[src/rtl/fetch_pkg.sv]
// Shared types and constants for the instruction-fetch front end.
// Combinational only: state encoding, bubble encoding and PC step.
// No flow control of its own.
package fetch_pkg;

   typedef enum logic [1:0] {
      REQ  = 2'd0,
      WAIT = 2'd1,
      HOLD = 2'd2
   } fetch_state_t;

   // addi x0,x0,0 - what IF/ID sees when nothing real is being presented
   localparam logic [31:0] NOP_INSTR = 32'h0000_0013;

   localparam int unsigned PC_STEP = 4;

endpackage

[src/rtl/if_fetch_buf.sv]
// One-entry holding register for the instruction presented to IF/ID.
// Outputs registered; a load is visible the cycle after the load edge.
// Entry persists until consumed or cleared; clear beats load beats consume.
module if_fetch_buf
   import fetch_pkg::*;
#(
   parameter int               WIDTH = 32,
   parameter logic [WIDTH-1:0] NOP   = NOP_INSTR
) (
   input  logic             clk,
   input  logic             rst,
   input  logic             load,
   input  logic             consume,
   input  logic             clear,
   input  logic [WIDTH-1:0] load_pc,
   input  logic [WIDTH-1:0] load_instr,
   output logic [WIDTH-1:0] pc,
   output logic [WIDTH-1:0] instr,
   output logic             valid
);

   // Entry update: a clear (redirect) always wins so a squashed fetch never shows up;
   // an emptied entry shows the bubble encoding, and the stale pc is left in place.
   always_ff @(posedge clk or posedge rst) begin
      if (rst) begin
         pc    <= '0;
         instr <= NOP;
         valid <= 1'b0;
      end else if (clear) begin
         instr <= NOP;
         valid <= 1'b0;
      end else if (load) begin
         pc    <= load_pc;
         instr <= load_instr;
         valid <= 1'b1;
      end else if (consume) begin
         instr <= NOP;
         valid <= 1'b0;
      end
   end

endmodule

[src/rtl/if_fetch_unit.sv]
// Instruction-fetch front end: owns the PC, one outstanding imem read, presents to IF/ID.
// Request to presented instruction: 2 cycles with a 1-cycle memory; 1 instruction per 3 cycles.
// Stall holds the presented instruction; imem_addr is held while a request waits for ready.
module if_fetch_unit
   import fetch_pkg::*;
#(
   parameter int               WIDTH    = 32,
   parameter logic [WIDTH-1:0] RESET_PC = '0,
   parameter logic [WIDTH-1:0] NOP      = NOP_INSTR
) (
   input  logic             clk,
   input  logic             rst,
   input  logic             stall,
   input  logic             redirect_valid,
   input  logic [WIDTH-1:0] redirect_pc,
   output logic             imem_req_valid,
   input  logic             imem_req_ready,
   output logic [WIDTH-1:0] imem_addr,
   input  logic             imem_rsp_valid,
   input  logic [WIDTH-1:0] imem_rsp_data,
   output logic [WIDTH-1:0] pc_if,
   output logic [WIDTH-1:0] instr_if,
   output logic             valid_if
);

   fetch_state_t     state;
   logic [WIDTH-1:0] pc_next;
   logic             drop;

   logic             accept;
   logic             consume;
   logic             rsp;
   logic             buf_load;
   logic [WIDTH-1:0] redirect_aligned;
   logic [WIDTH-1:0] pc_incr;
   logic             redirect_lsb_unused;

   // Fetch addresses are always word aligned; the low redirect bits are ignored.
   assign redirect_aligned    = {redirect_pc[WIDTH-1:2], 2'b00};
   assign redirect_lsb_unused = ^redirect_pc[1:0];
   assign pc_incr             = pc_next + WIDTH'(PC_STEP);

   // Request valid is decoded from state; held low while reset is asserted so the
   // first request appears in the cycle right after rst falls.
   assign imem_req_valid = (state == REQ) && !rst;
   assign accept         = imem_req_valid && imem_req_ready;
   assign consume        = valid_if && !stall;
   // A response is only meaningful while waiting for one; anything else is ignored.
   assign rsp            = imem_rsp_valid && (state == WAIT);
   assign buf_load       = rsp && !drop && !redirect_valid;

   // Fetch FSM with pc_next, drop flag and request address as registered state.
   // imem_addr follows pc_next except while a request sits un-accepted in REQ.
   always_ff @(posedge clk or posedge rst) begin
      if (rst) begin
         state     <= REQ;
         pc_next   <= RESET_PC;
         drop      <= 1'b0;
         imem_addr <= RESET_PC;
      end else if (redirect_valid) begin
         pc_next <= redirect_aligned;
         case (state)
            REQ: begin
               // A pending request cannot be withdrawn; its data will be thrown away.
               drop <= 1'b1;
               if (accept) begin
                  state     <= WAIT;
                  imem_addr <= redirect_aligned;
               end
            end
            WAIT: begin
               imem_addr <= redirect_aligned;
               if (rsp) begin
                  // The outstanding read returns on this very edge: nothing left to drop.
                  state <= REQ;
                  drop  <= 1'b0;
               end else begin
                  drop <= 1'b1;
               end
            end
            default: begin
               state     <= REQ;
               imem_addr <= redirect_aligned;
            end
         endcase
      end else begin
         case (state)
            REQ: begin
               if (accept) begin
                  state     <= WAIT;
                  imem_addr <= pc_next;
               end
            end
            WAIT: begin
               if (rsp) begin
                  if (drop) begin
                     drop  <= 1'b0;
                     state <= REQ;
                  end else begin
                     pc_next   <= pc_incr;
                     imem_addr <= pc_incr;
                     state     <= HOLD;
                  end
               end
            end
            HOLD: begin
               if (consume) begin
                  state <= REQ;
               end
            end
            default: begin
               state <= REQ;
               drop  <= 1'b0;
            end
         endcase
      end
   end

   if_fetch_buf #(
      .WIDTH (WIDTH),
      .NOP   (NOP)
   ) u_buf (
      .clk        (clk),
      .rst        (rst),
      .load       (buf_load),
      .consume    (consume),
      .clear      (redirect_valid),
      .load_pc    (pc_next),
      .load_instr (imem_rsp_data),
      .pc         (pc_if),
      .instr      (instr_if),
      .valid      (valid_if)
   );

   // Memory must only answer a request that is actually outstanding.
   a_rsp_only_in_wait : assert property (@(posedge clk) disable iff (rst)
      imem_rsp_valid |-> (state == WAIT));

endmodule
[config.mk]
export PLATFORM = ihp-sg13g2
export DESIGN_NAME = if_fetch_unit
export DESIGN_NICKNAME = d
export VERILOG_FILES = /design/src/rtl/fetch_pkg.sv /design/src/rtl/if_fetch_buf.sv /design/src/rtl/if_fetch_unit.sv
export SDC_FILE = /design/constraint.sdc
export NUM_CORES = 1
export LEC_CHECK = 0
export ABC_AREA = 1
export BUFFER_PORTS_ARGS = -buffer_cell sg13g2_buf_4
export CAP_MARGIN = 40
export CORE_AREA = 18 18 161 179
export DETAILED_ROUTE_END_ITERATION = 7
export DIE_AREA = 0 0 179 197
export PLACE_DENSITY = 0.75
export SYNTH_ARGS = -nofsm -noshare
export SYNTH_HDL_FRONTEND = slang
export SYNTH_SLANG_ARGS = --single-unit
[constraint.sdc]
create_clock -name clk -period 3.96 [get_ports clk]
set_input_delay 0.594 -clock clk [delete_from_list [all_inputs] [get_ports clk]]
set_output_delay 0.594 -clock clk [all_outputs]
set_load 0.03 [all_outputs]
==> results of run 1 <==
-- stage by stage --
stage | setup slack (ps) | cells | hold WS [ps] | total power [mW] | util, %
2_1_floorplan | 986 | 701 | 286 | 2.75 | -
4_1_cts | 965 | 946 | 291 | 4.89 | 66.9
3_5_place_dp | 979 | 896 | 284 | 3.22 | 60.2
6_report | 919 | 946 | 288 | 4.87 | 66.9
3_3_place_gp | 1080 | 896 | 284 | 3.20 | 60.2
5_1_grt | 643 | 946 | 302 | 5.04 | 66.9
-- path summary, 6_finish.rpt --
check	start	endpoint	slack, ps
setup reg to reg	pc_next[2]	imem_addr[29]	920
min in group asynchronous	rst	state[1]	520
setup / recovery	pc_next[2]	imem_addr[29]	920
hold reg to reg	imem_addr[8]	imem_addr[8]	290
hold / removal	imem_addr[8]	imem_addr[8]	290
max in group asynchronous	rst	u_buf.instr[15]	2680
-- logic make-up after synthesis --
kind of cell,Yosys count,synth area share [%]
simple gates,199,14.4
xor+xnor,17,2.23
flops,127,56.1
buf+inv,129,7.64
other cells,1,0.0655
compound gates,227,19.6
-- power by group through the flow --
stage               registers [mW]  clock network [mW]  logic, mW
finish                        2.23                1.67      0.964
global route                  2.26                1.75       1.04
CTS                           2.24                1.68      0.979
detailed placement            2.24                   0      0.976
global placement              2.24                   0      0.959
floorplan                     2.46                   0      0.289
-- Yosys cell counts (all sizes together) (2+ instances only) --
| master | n | area [µm²] |
|---|---|---|
| dfrbpq | 127 | 6220 |
| a21oi | 99 | 904 |
| nand2 | 97 | 715 |
| o21ai | 89 | 807 |
| inv | 85 | 466 |
| nor2 | 56 | 414 |
| buf | 44 | 381 |
| a22oi | 24 | 260 |
| xnor2 | 16 | 232 |
| nand3 | 14 | 127 |
| a21o | 12 | 152 |
| nor2b | 11 | 103 |
| nor3 | 9 | 118 |
| nand2b | 6 | 54.4 |
| a221oi | 3 | 43.5 |
| nand4 | 3 | 32.7 |
| and2 | 2 | 18.1 |
-- state kept, by name (all words and copies together), names as in the netlist --
signal and count:
pc_next 30, u_buf.valid 1, u_buf.instr 32, drop 1, u_buf.pc 30, state 2, imem_addr 31
-- critical path: stages (launching register included) --
cell and delay [ps]:
dfrbpq_1 250, nand2_2 110, nor3_2 190, nand4_1 320
nor3_2 180, nand4_1 300, nor3_2 230, nand4_1 320
nor3_2 200, nand3_1 260, nor2_2 180, nand2_2 90
xnor2_1 120, nand2_1 50, nand2_2 60, a21oi_2 60
-- final cells by class --
cell class,count,area [µm²]
fill,1083,7490
sequential,127,6220
multi-input combinational,443,4010
timing repair buffer,239,2920
clock buffer,49,1500
inverter,85,466
tie,2,14.5
clock inverter,1,5.44
-- per-layer routing --
layer	vias to the layer above	GRT usage (%)	part of all wire (%)
Metal3	108	15.8	47
Metal1	2901	-	-
Metal4	0	0.0250	2.1
Metal2	2597	22.6	51
Metal5	-	0	0
==> flow_summary_export.csv, run 1 <==
group,metric,value,unit
clocking,tritoncts,"done",
pwr,pwr_density_cell,321,mW/mm²
pwr,cell_internal_pwr,3.72,mW
die,floorplan.die_area,0.0353,mm²
synthesis,ys.warnings.count,1,
sta,maxSlewViolCount,0,
global_route,pin_count_of_the_biggest_net_entering_global_routing,17,
final_layout,final_layout_size_suffix_gt1_share,23.9,%
critical_path,timing.critical_path.from_type,"register",
routing,dr_wl_metal3,11800,µm
run_status,failing_checks,"max-fanout violations",
global_route,first_global_vias,5804,
synthesis,netlist-cell-type-count,28,
critical_path,worst_setup_path_end_kind,"register",
routing,wl_metal2,12700,µm
critical_path,critical_path_required,4200,ps
clocking,postCtsSetupBuffers,0,
flow_run,cap_violations,0,
die,core_area,0.0226,mm²
routing,via_count,5606,
routing,detailedRoute.firstIterationViolations,284,
clocking,clock_buffer_count_from_cts,49,
sta,hold_viol,0,
pwr,vdd_drop_max,5.31,mV
clocking,h-tree-depth,5,
global_route,grt_remaining_overflow,0,
clocking,postCtsHoldBufs,0,
final_layout,diodes,0,
pwr,power.share.switching,23.5,%
synthesis,synth_cells,700,
place,placed_cell_area,0.0136,mm²
pwr,cellLeakagePower,599,nW
sta,max_clock_freq,329,MHz
synthesis,syn_area_per_cell,15.8,µm²
routing,post_drt_via_cell_ratio,5.93,
die,number_of_rows_created_at_floorplan,42,
clocking,clock-root-buffer,"buf_8",
die,floorplan.initialDensity,49.0,%
critical_path,worstPathMaxFanout,5,
sta,final.period_utilization,76.8,%
clocking,clock-sinks,127,
sta,sum_neg_setup_slack,0,ps
place,hpwlAfterDp,19500,µm
clocking,cts_buffer_depth,3,
final_layout,flow.area_growth_from_synthesis,36.6,%
die,die_span_in_x,179,µm
synthesis,synth.cell_area,0.0111,mm²
critical_path,reg2reg_depth,15,
global_route,grt_first_pass_wirelength,38700,µm
run_status,status,"complete, but fails checks",
global_route,grt_use_total,9.45,%
routing,metal4RoutedLength,515,µm
clocking,cts_repair_resize_count,0,
pwr,power.share.clock,34.3,%
min_path,min-delay-path-class,"register to register",
sta,tightest_slew,404,ps
die,die_height,197,µm
final_layout,final_common_cell,"buf_4",
die,ioPinCount,168,
pwr,p_comb_share,19.8,%
routing,route.detailed.wl_per_inst,26.4,µm
sta,layout_min_cycle_time,3040,ps
routing,firstDrtPassIters,4,
routing,antenna_violating_nets_post_route,0,
sta,report.final.setup_viol,0,
clocking,clk_transition_reported_paths,20,ps
sta,slew_headroom,83.9,%
critical_path,worst-endpoint-arrival,3280,ps
synthesis,ff_latch_count_synth,127,
routing,finalWirelength,24900,µm
final_layout,most-common-layout-cells,"buf_4, dfrbpq_1, a21oi_1, nand2_1, o21ai_1",
synthesis,synth-main-ff-cell,"dfrbpq_1",
critical_path,timing.setup.critical_path_class,"register to register",
synthesis,ys_seq_area_share,56.1,%
global_route,antenna_violations_before_repair,0,
min_path,min_path_cells,2,
clocking,worstSkewPairLatency,360,ps
pwr,switchingPower,1.14,mW
sta,finClkSkew,7.51,ps
sta,pins_over_their_fanout_limit,1,
sta,setup_repair_after_global_routing_missed_its_margin,"false",
place,gp_congestion,0.534,
die,tap_cells,0,
routing,drcViolationCount,0,
final_layout,layout.cell_area.non_filler,0.0151,mm²
place,io_buffer_count,163,
pwr,seq_power_share,45.9,%
final_layout,final_nets,1017,
Power figures use the tool's default switching activity.
==> run 2, diff against run 1 <==
==> constraint.sdc (replaced) <==
create_clock -name clk -period 3 [get_ports clk]
set_input_delay 0.45 -clock clk [delete_from_list [all_inputs] [get_ports clk]]
set_output_delay 0.45 -clock clk [all_outputs]
set_load 0.03 [all_outputs]
==> flow_summary_export.csv, run 2 (synthesis gave the netlist of run 1 again) <==
group,metric,value,unit
critical_path,timing.setup.critical_path_class,"register to register",
final_layout,max_reg_flops,32,
routing,antenna_violating_nets_post_route,0,
clocking,worstSkewPairLatency,370,ps
pwr,power,6.42,mW
sta,report.final.setup_viol,0,
clocking,cts_buffer_depth,3,
global_route,grt_first_pass_wirelength,39300,µm
sta,slew_headroom,80.2,%
final_layout,most-common-layout-cells,"buf_4, dfrbpq_1, a21oi_1, nand2_1, o21ai_1",
critical_path,worst-endpoint-arrival,2980,ps
critical_path,reg2reg_setup_slack,250,ps
routing,route.detailed.wl_per_inst,26.7,µm
sta,sum_neg_setup_slack,0,ps
pwr,cellLeakagePower,602,nW
pwr,pwr_density_cell,424,mW/mm²
die,tap_cells,0,
run_status,failing_checks,"max-fanout violations",
sta,hold_ws,250,ps
clocking,cts_repair_resize_count,0,
place,place_inst,897,
sta,tightest_slew,496,ps
sta,final.period_utilization,91.6,%
clocking,clock_buffer_count_from_cts,49,
clocking,postCtsSetupBuffers,0,
critical_path,critical_path_required,3240,ps
sta,max_clock_freq,364,MHz
place,hpwlAfterDp,19500,µm
clocking,clock-sinks,127,
critical_path,timing.critical_path.from_type,"register",
flow_run,cap_violations,0,
global_route,grt_use_total,9.66,%
global_route,grt_remaining_overflow,0,
die,die_span_in_x,179,µm
routing,post_drt_via_cell_ratio,6.01,
routing,detailedRoute.firstIterationViolations,268,
final_layout,final_nets,1018,
clocking,postCtsHoldBufs,0,
clocking,clk_transition_reported_paths,20,ps
min_path,min-delay-path-class,"input pin to register",
sta,pins_over_their_fanout_limit,1,
critical_path,worst_setup_path_end_kind,"register",
final_layout,final_common_cell,"buf_4",
die,ioPinCount,168,
critical_path,worstPathMaxFanout,5,
place,gp_congestion,0.529,
die,floorplan.initialDensity,49.0,%
run_status,status,"complete, but fails checks",
routing,finalWirelength,25300,µm
clocking,clock-root-buffer,"buf_8",
global_route,antenna_violations_before_repair,0,
final_layout,diodes,0,
die,core_area,0.0226,mm²
sta,hold_viol,0,
final_layout,largest_registers,"u_buf.instr (32), imem_addr (31)",
routing,firstDrtPassIters,4,
die,number_of_rows_created_at_floorplan,42,
final_layout,final_layout_size_suffix_gt1_share,24.0,%
routing,via_count,5691,
sta,maxSlewViolCount,0,
global_route,pin_count_of_the_biggest_net_entering_global_routing,17,
final_layout,flow.area_growth_from_synthesis,36.6,%
clocking,tritoncts,"done",
final_layout,reg_with_most_ffs,"u_buf.instr",
sta,setup_repair_after_global_routing_missed_its_margin,"false",
die,die_height,197,µm
clocking,h-tree-depth,5,
routing,drcViolationCount,0,
global_route,first_global_vias,5939,
pwr,vdd_drop_max,6.00,mV
sta,layout_min_cycle_time,2750,ps
die,floorplan.die_area,0.0353,mm²
place,io_buffer_count,163,
final_layout,instances_no_fill,947,
sta,finClkSkew,7.96,ps
[run 2: cell type report]
class	instances	area [µm²]
flip-flops and latches	127	6220
clock buffers	49	1500
fillers	1068	7480
multi-input cells	443	4010
repair buffers	240	2930
inverters	85	466
clock inverters	1	5.44
tie cells	2	14.5
[run 2: layer usage]
metal | global-route usage (%) | up-vias | part of all wire, % | wire (µm)
Metal3 | 15.6 | 107 | 46 | 11700
Metal2 | 23.6 | 2666 | 51 | 13000
Metal4 | 0.250 | 0 | 2.3 | 585
Metal1 | - | 2918 | - | -
Metal5 | 0 | - | 0 | 0
[run 2: path summary, 6_finish.rpt]
kind                                         to           start  cells past startpoint
worst max register to register    imem_addr[28]      pc_next[2]                     14
worst max-delay path              imem_addr[28]      pc_next[2]                     14
max in group asynchronous       u_buf.instr[28]             rst                      5
worst min-delay path                   state[0]  imem_rsp_valid                      2
worst min register to register     imem_addr[6]    imem_addr[6]                      2
min in group asynchronous           u_buf.valid             rst                      2
[run 2: power breakdown]
part / internal (mW) / switching [mW] / total [mW]
Combinational: 0.539 / 0.732 / 1.27
Sequential: 2.79 / 0.155 / 2.95
Clock: 1.58 / 0.623 / 2.20
Total: 4.91 / 1.51 / 6.42
[run 2: per-stage QoR]
step           area [µm²]  worst slack, ps  util, %
2_1_floorplan       11100              170        -
6_report            15100              252     66.9
3_5_place_dp        13600              330     60.3
4_1_cts             15100              305     66.9
5_1_grt             15100             28.0     66.9
3_3_place_gp        13600              409     60.3
[run 2: critical path, cell delays in order, from the launching register on]
cell and delay, ps:
dfrbpq_1 250, nand2_2 110, nor3_2 180, nand4_1 190, nor3_2 150, nand4_1 200
nor3_2 200, nand4_1 320, nor3_2 200, nand3_1 260, nor2_2 180, nand2_2 90
nor2b_2 110, o21ai_1 90, a21oi_1 90
==> run 3, diff against run 2 <==
--- a/config.mk
+++ b/config.mk
@@ -6,12 +6,12 @@
 export NUM_CORES = 1
 export LEC_CHECK = 0
 export ABC_AREA = 1
-export BUFFER_PORTS_ARGS = -buffer_cell sg13g2_buf_4
 export CAP_MARGIN = 40
 export CORE_AREA = 18 18 161 179
 export DETAILED_ROUTE_END_ITERATION = 7
 export DIE_AREA = 0 0 179 197
-export PLACE_DENSITY = 0.75
+export DONT_BUFFER_PORTS = 1
+export PLACE_DENSITY = 0.66
 export SYNTH_ARGS = -nofsm -noshare
 export SYNTH_HDL_FRONTEND = slang
 export SYNTH_SLANG_ARGS = --single-unit
==> flow_summary_export.csv, run 3 (synthesis gave the netlist of run 1 again) <==
group,metric,value,unit
run_status,status,"complete, but fails checks",
run_status,failing_checks,"max-fanout violations",
clocking,clk_transition_reported_paths,20,ps
clocking,worstSkewPairLatency,360,ps
critical_path,worstPathCellList,"nand2_2, nor3_2, nand4_1, nor3_2, nand4_1, nor3_2, nand4_1, buf_2, nor3_2, nand3_1, nor2_2, nand2_2, xnor2_1, nand2_1, nand2_2, a21oi_2",
routing,via_count,4983,
sta,hold_viol,0,
critical_path,cp_top_family,"simple AND/OR/NAND/NOR gates",
clocking,clock-root-buffer,"buf_8",
min_path,min-delay-path-class,"input pin to register",
final_layout,diodes,0,
global_route,grt_remaining_overflow,0,
routing,metal4RoutedLength,321,µm
clocking,cts_repair_resize_count,0,
die,floorplan.die_area,0.0353,mm²
final_layout,most-common-layout-cells,"dfrbpq_1, a21oi_1, nand2_1, o21ai_1, inv_1",
critical_path,slowest_delay,260,ps
die,die_height,197,µm
final_layout,fill_cells,1237,
clocking,cts_buffer_depth,3,
sta,tightest_slew,368,ps
critical_path,critical_path_cell_count,16,
critical_path,critical_path_required,3240,ps
sta,final.period_utilization,86.5,%
final_layout,layout.cell_area.non_filler,0.0127,mm²
place,io_buffer_count,0,
critical_path,worstReg2RegStart,"pc_next[2]",
die,tap_cells,0,
die,core_area,0.0226,mm²
routing,wl_metal2,11700,µm
critical_path,critical_path.most_common_cell,"nor3_2",
sta,slew_headroom,85.3,%
final_layout,reg_with_most_ffs,"u_buf.instr",
die,ioPinCount,168,
final_layout,instances_no_fill,779,
critical_path,timing.critical_path.from_type,"register",
final_layout,final_common_cell,"dfrbpq_1",
die,floorplan.initialDensity,49.0,%
sta,report.final.setup_viol,0,
critical_path,timing.setup.critical_path_class,"register to register",
critical_path,reg2reg_depth,16,
clocking,tritoncts,"done",
pwr,vdd_drop_max,4.68,mV
critical_path,setup.worst_path.end,"imem_addr[29]",
place,place_inst,726,
place,hpwlAfterDp,17600,µm
critical_path,critPathSlowestCell,"dfrbpq_1",
clocking,postCtsHoldBufs,0,
routing,detailedRoute.firstIterationViolations,293,
critical_path,critical_path_buf_inv_count,1,
sta,setup_repair_after_global_routing_missed_its_margin,"false",
sta,hold_ws,171,ps
die,die_span_in_x,179,µm
global_route,grt_first_pass_wirelength,35500,µm
routing,post_drt_via_cell_ratio,6.40,
clocking,postCtsSetupBuffers,0,
sta,layout_min_cycle_time,2600,ps
sta,sum_neg_setup_slack,0,ps
flow_run,cap_violations,0,
die,number_of_rows_created_at_floorplan,42,
routing,dr_wl_metal3,11200,µm
critical_path,worst-endpoint-arrival,2830,ps
sta,finClkSkew,6.72,ps
sta,pins_over_their_fanout_limit,1,
clocking,clock_buffer_count_from_cts,49,
global_route,grt_use_total,8.77,%
final_layout,max_reg_flops,32,
final_layout,post_route_utilization,56.3,%
place,placed_cell_area,0.0112,mm²
routing,finalWirelength,23200,µm
pwr,cellLeakagePower,697,nW
critical_path,worstReg2RegEnd,"imem_addr[29]",
place,gp_congestion,0.518,
sta,maxSlewViolCount,0,
routing,route.detailed.wl_per_inst,29.8,µm
final_layout,flow.area_growth_from_synthesis,15.0,%
clocking,clock-sinks,127,
critical_path,reg2reg_setup_slack,400,ps
critical_path,worstPathMaxFanout,5,
final_layout,largest_registers,"u_buf.instr (32), imem_addr (31)",
global_route,pin_count_of_the_biggest_net_entering_global_routing,73,
final_layout,final_nets,850,
critical_path,source_of_the_critical_timing_path,"pc_next[2]",
routing,antenna_violating_nets_post_route,0,
pwr,pwr_density_cell,469,mW/mm²
clocking,h-tree-depth,5,
critical_path,worst_setup_path_end_kind,"register",
global_route,antenna_violations_before_repair,0,
final_layout,final_layout_size_suffix_gt1_share,8.34,%
routing,drcViolationCount,0,
sta,max_clock_freq,385,MHz
routing,firstDrtPassIters,4,
global_route,first_global_vias,5080,
[run 3: changes by cell type in the layout (fill, tap and decap cells not counted)]
cell / delta
buf_4: -163
buf_1: -6
buf_2: +1
[run 3: per-layer routing]
layer / up-vias / part of all wire [%] / track usage, %
Metal1: 2569 / - / -
Metal2: 2342 / 50 / 20.6
Metal3: 72 / 48 / 14.9
Metal4: 0 / 1.4 / 0
Metal5: - / 0 / 0
[run 3: through the flow]
| stage | power, mW | setup slack (ps) |
|---|---|---|
| after floorplan | 3.63 | 170 |
| after global placement | 3.79 | 365 |
| after detailed placement | 3.81 | 318 |
| after CTS | 6.03 | 278 |
| after global routing | 6.20 | 158 |
| final | 5.98 | 404 |
[run 3: worst min path at each step]
| stage | start | to | slack (ps) | cells after the start |
|---|---|---|---|---|
| 2_1_floorplan | drop | drop | 290 | 2 |
| 3_3_place_gp | drop | drop | 300 | 2 |
| 3_5_place_dp | drop | drop | 320 | 2 |
| 4_1_cts | imem_rsp_valid | state[0] | 140 | 1 |
| 5_1_grt | imem_rsp_valid | state[0] | 150 | 1 |
| 6_report | imem_rsp_valid | state[0] | 170 | 1 |
[run 3: worst register-to-register path, stage delays in order (launching register included)]
cell and delay (ps):
dfrbpq_1 260, nand2_2 110, nor3_2 170, nand4_1 210
nor3_2 170, nand4_1 190, nor3_2 200, nand4_1 140
buf_2 120, nor3_2 130, nand3_1 250, nor2_2 180
nand2_2 90, xnor2_1 120, nand2_1 50, nand2_2 50
a21oi_2 60
[run 3: where the power goes]
part           total [mW]  switching (mW)  internal, mW
Combinational       0.474           0.290         0.183
Sequential           3.31           0.513          2.80
Clock                2.19           0.617          1.58
[run 3: layout make-up]
cell class              instances  area (µm²)  area share [%]
multi-input cells             443        4010            31.5
clock inverters                 1        5.44          0.0427
tie cells                       2        14.5           0.114
flip-flops and latches        127        6220            48.8
clock buffers                  49        1500            11.8
inverters                      85         466            3.66
repair buffers                 72         526            4.13
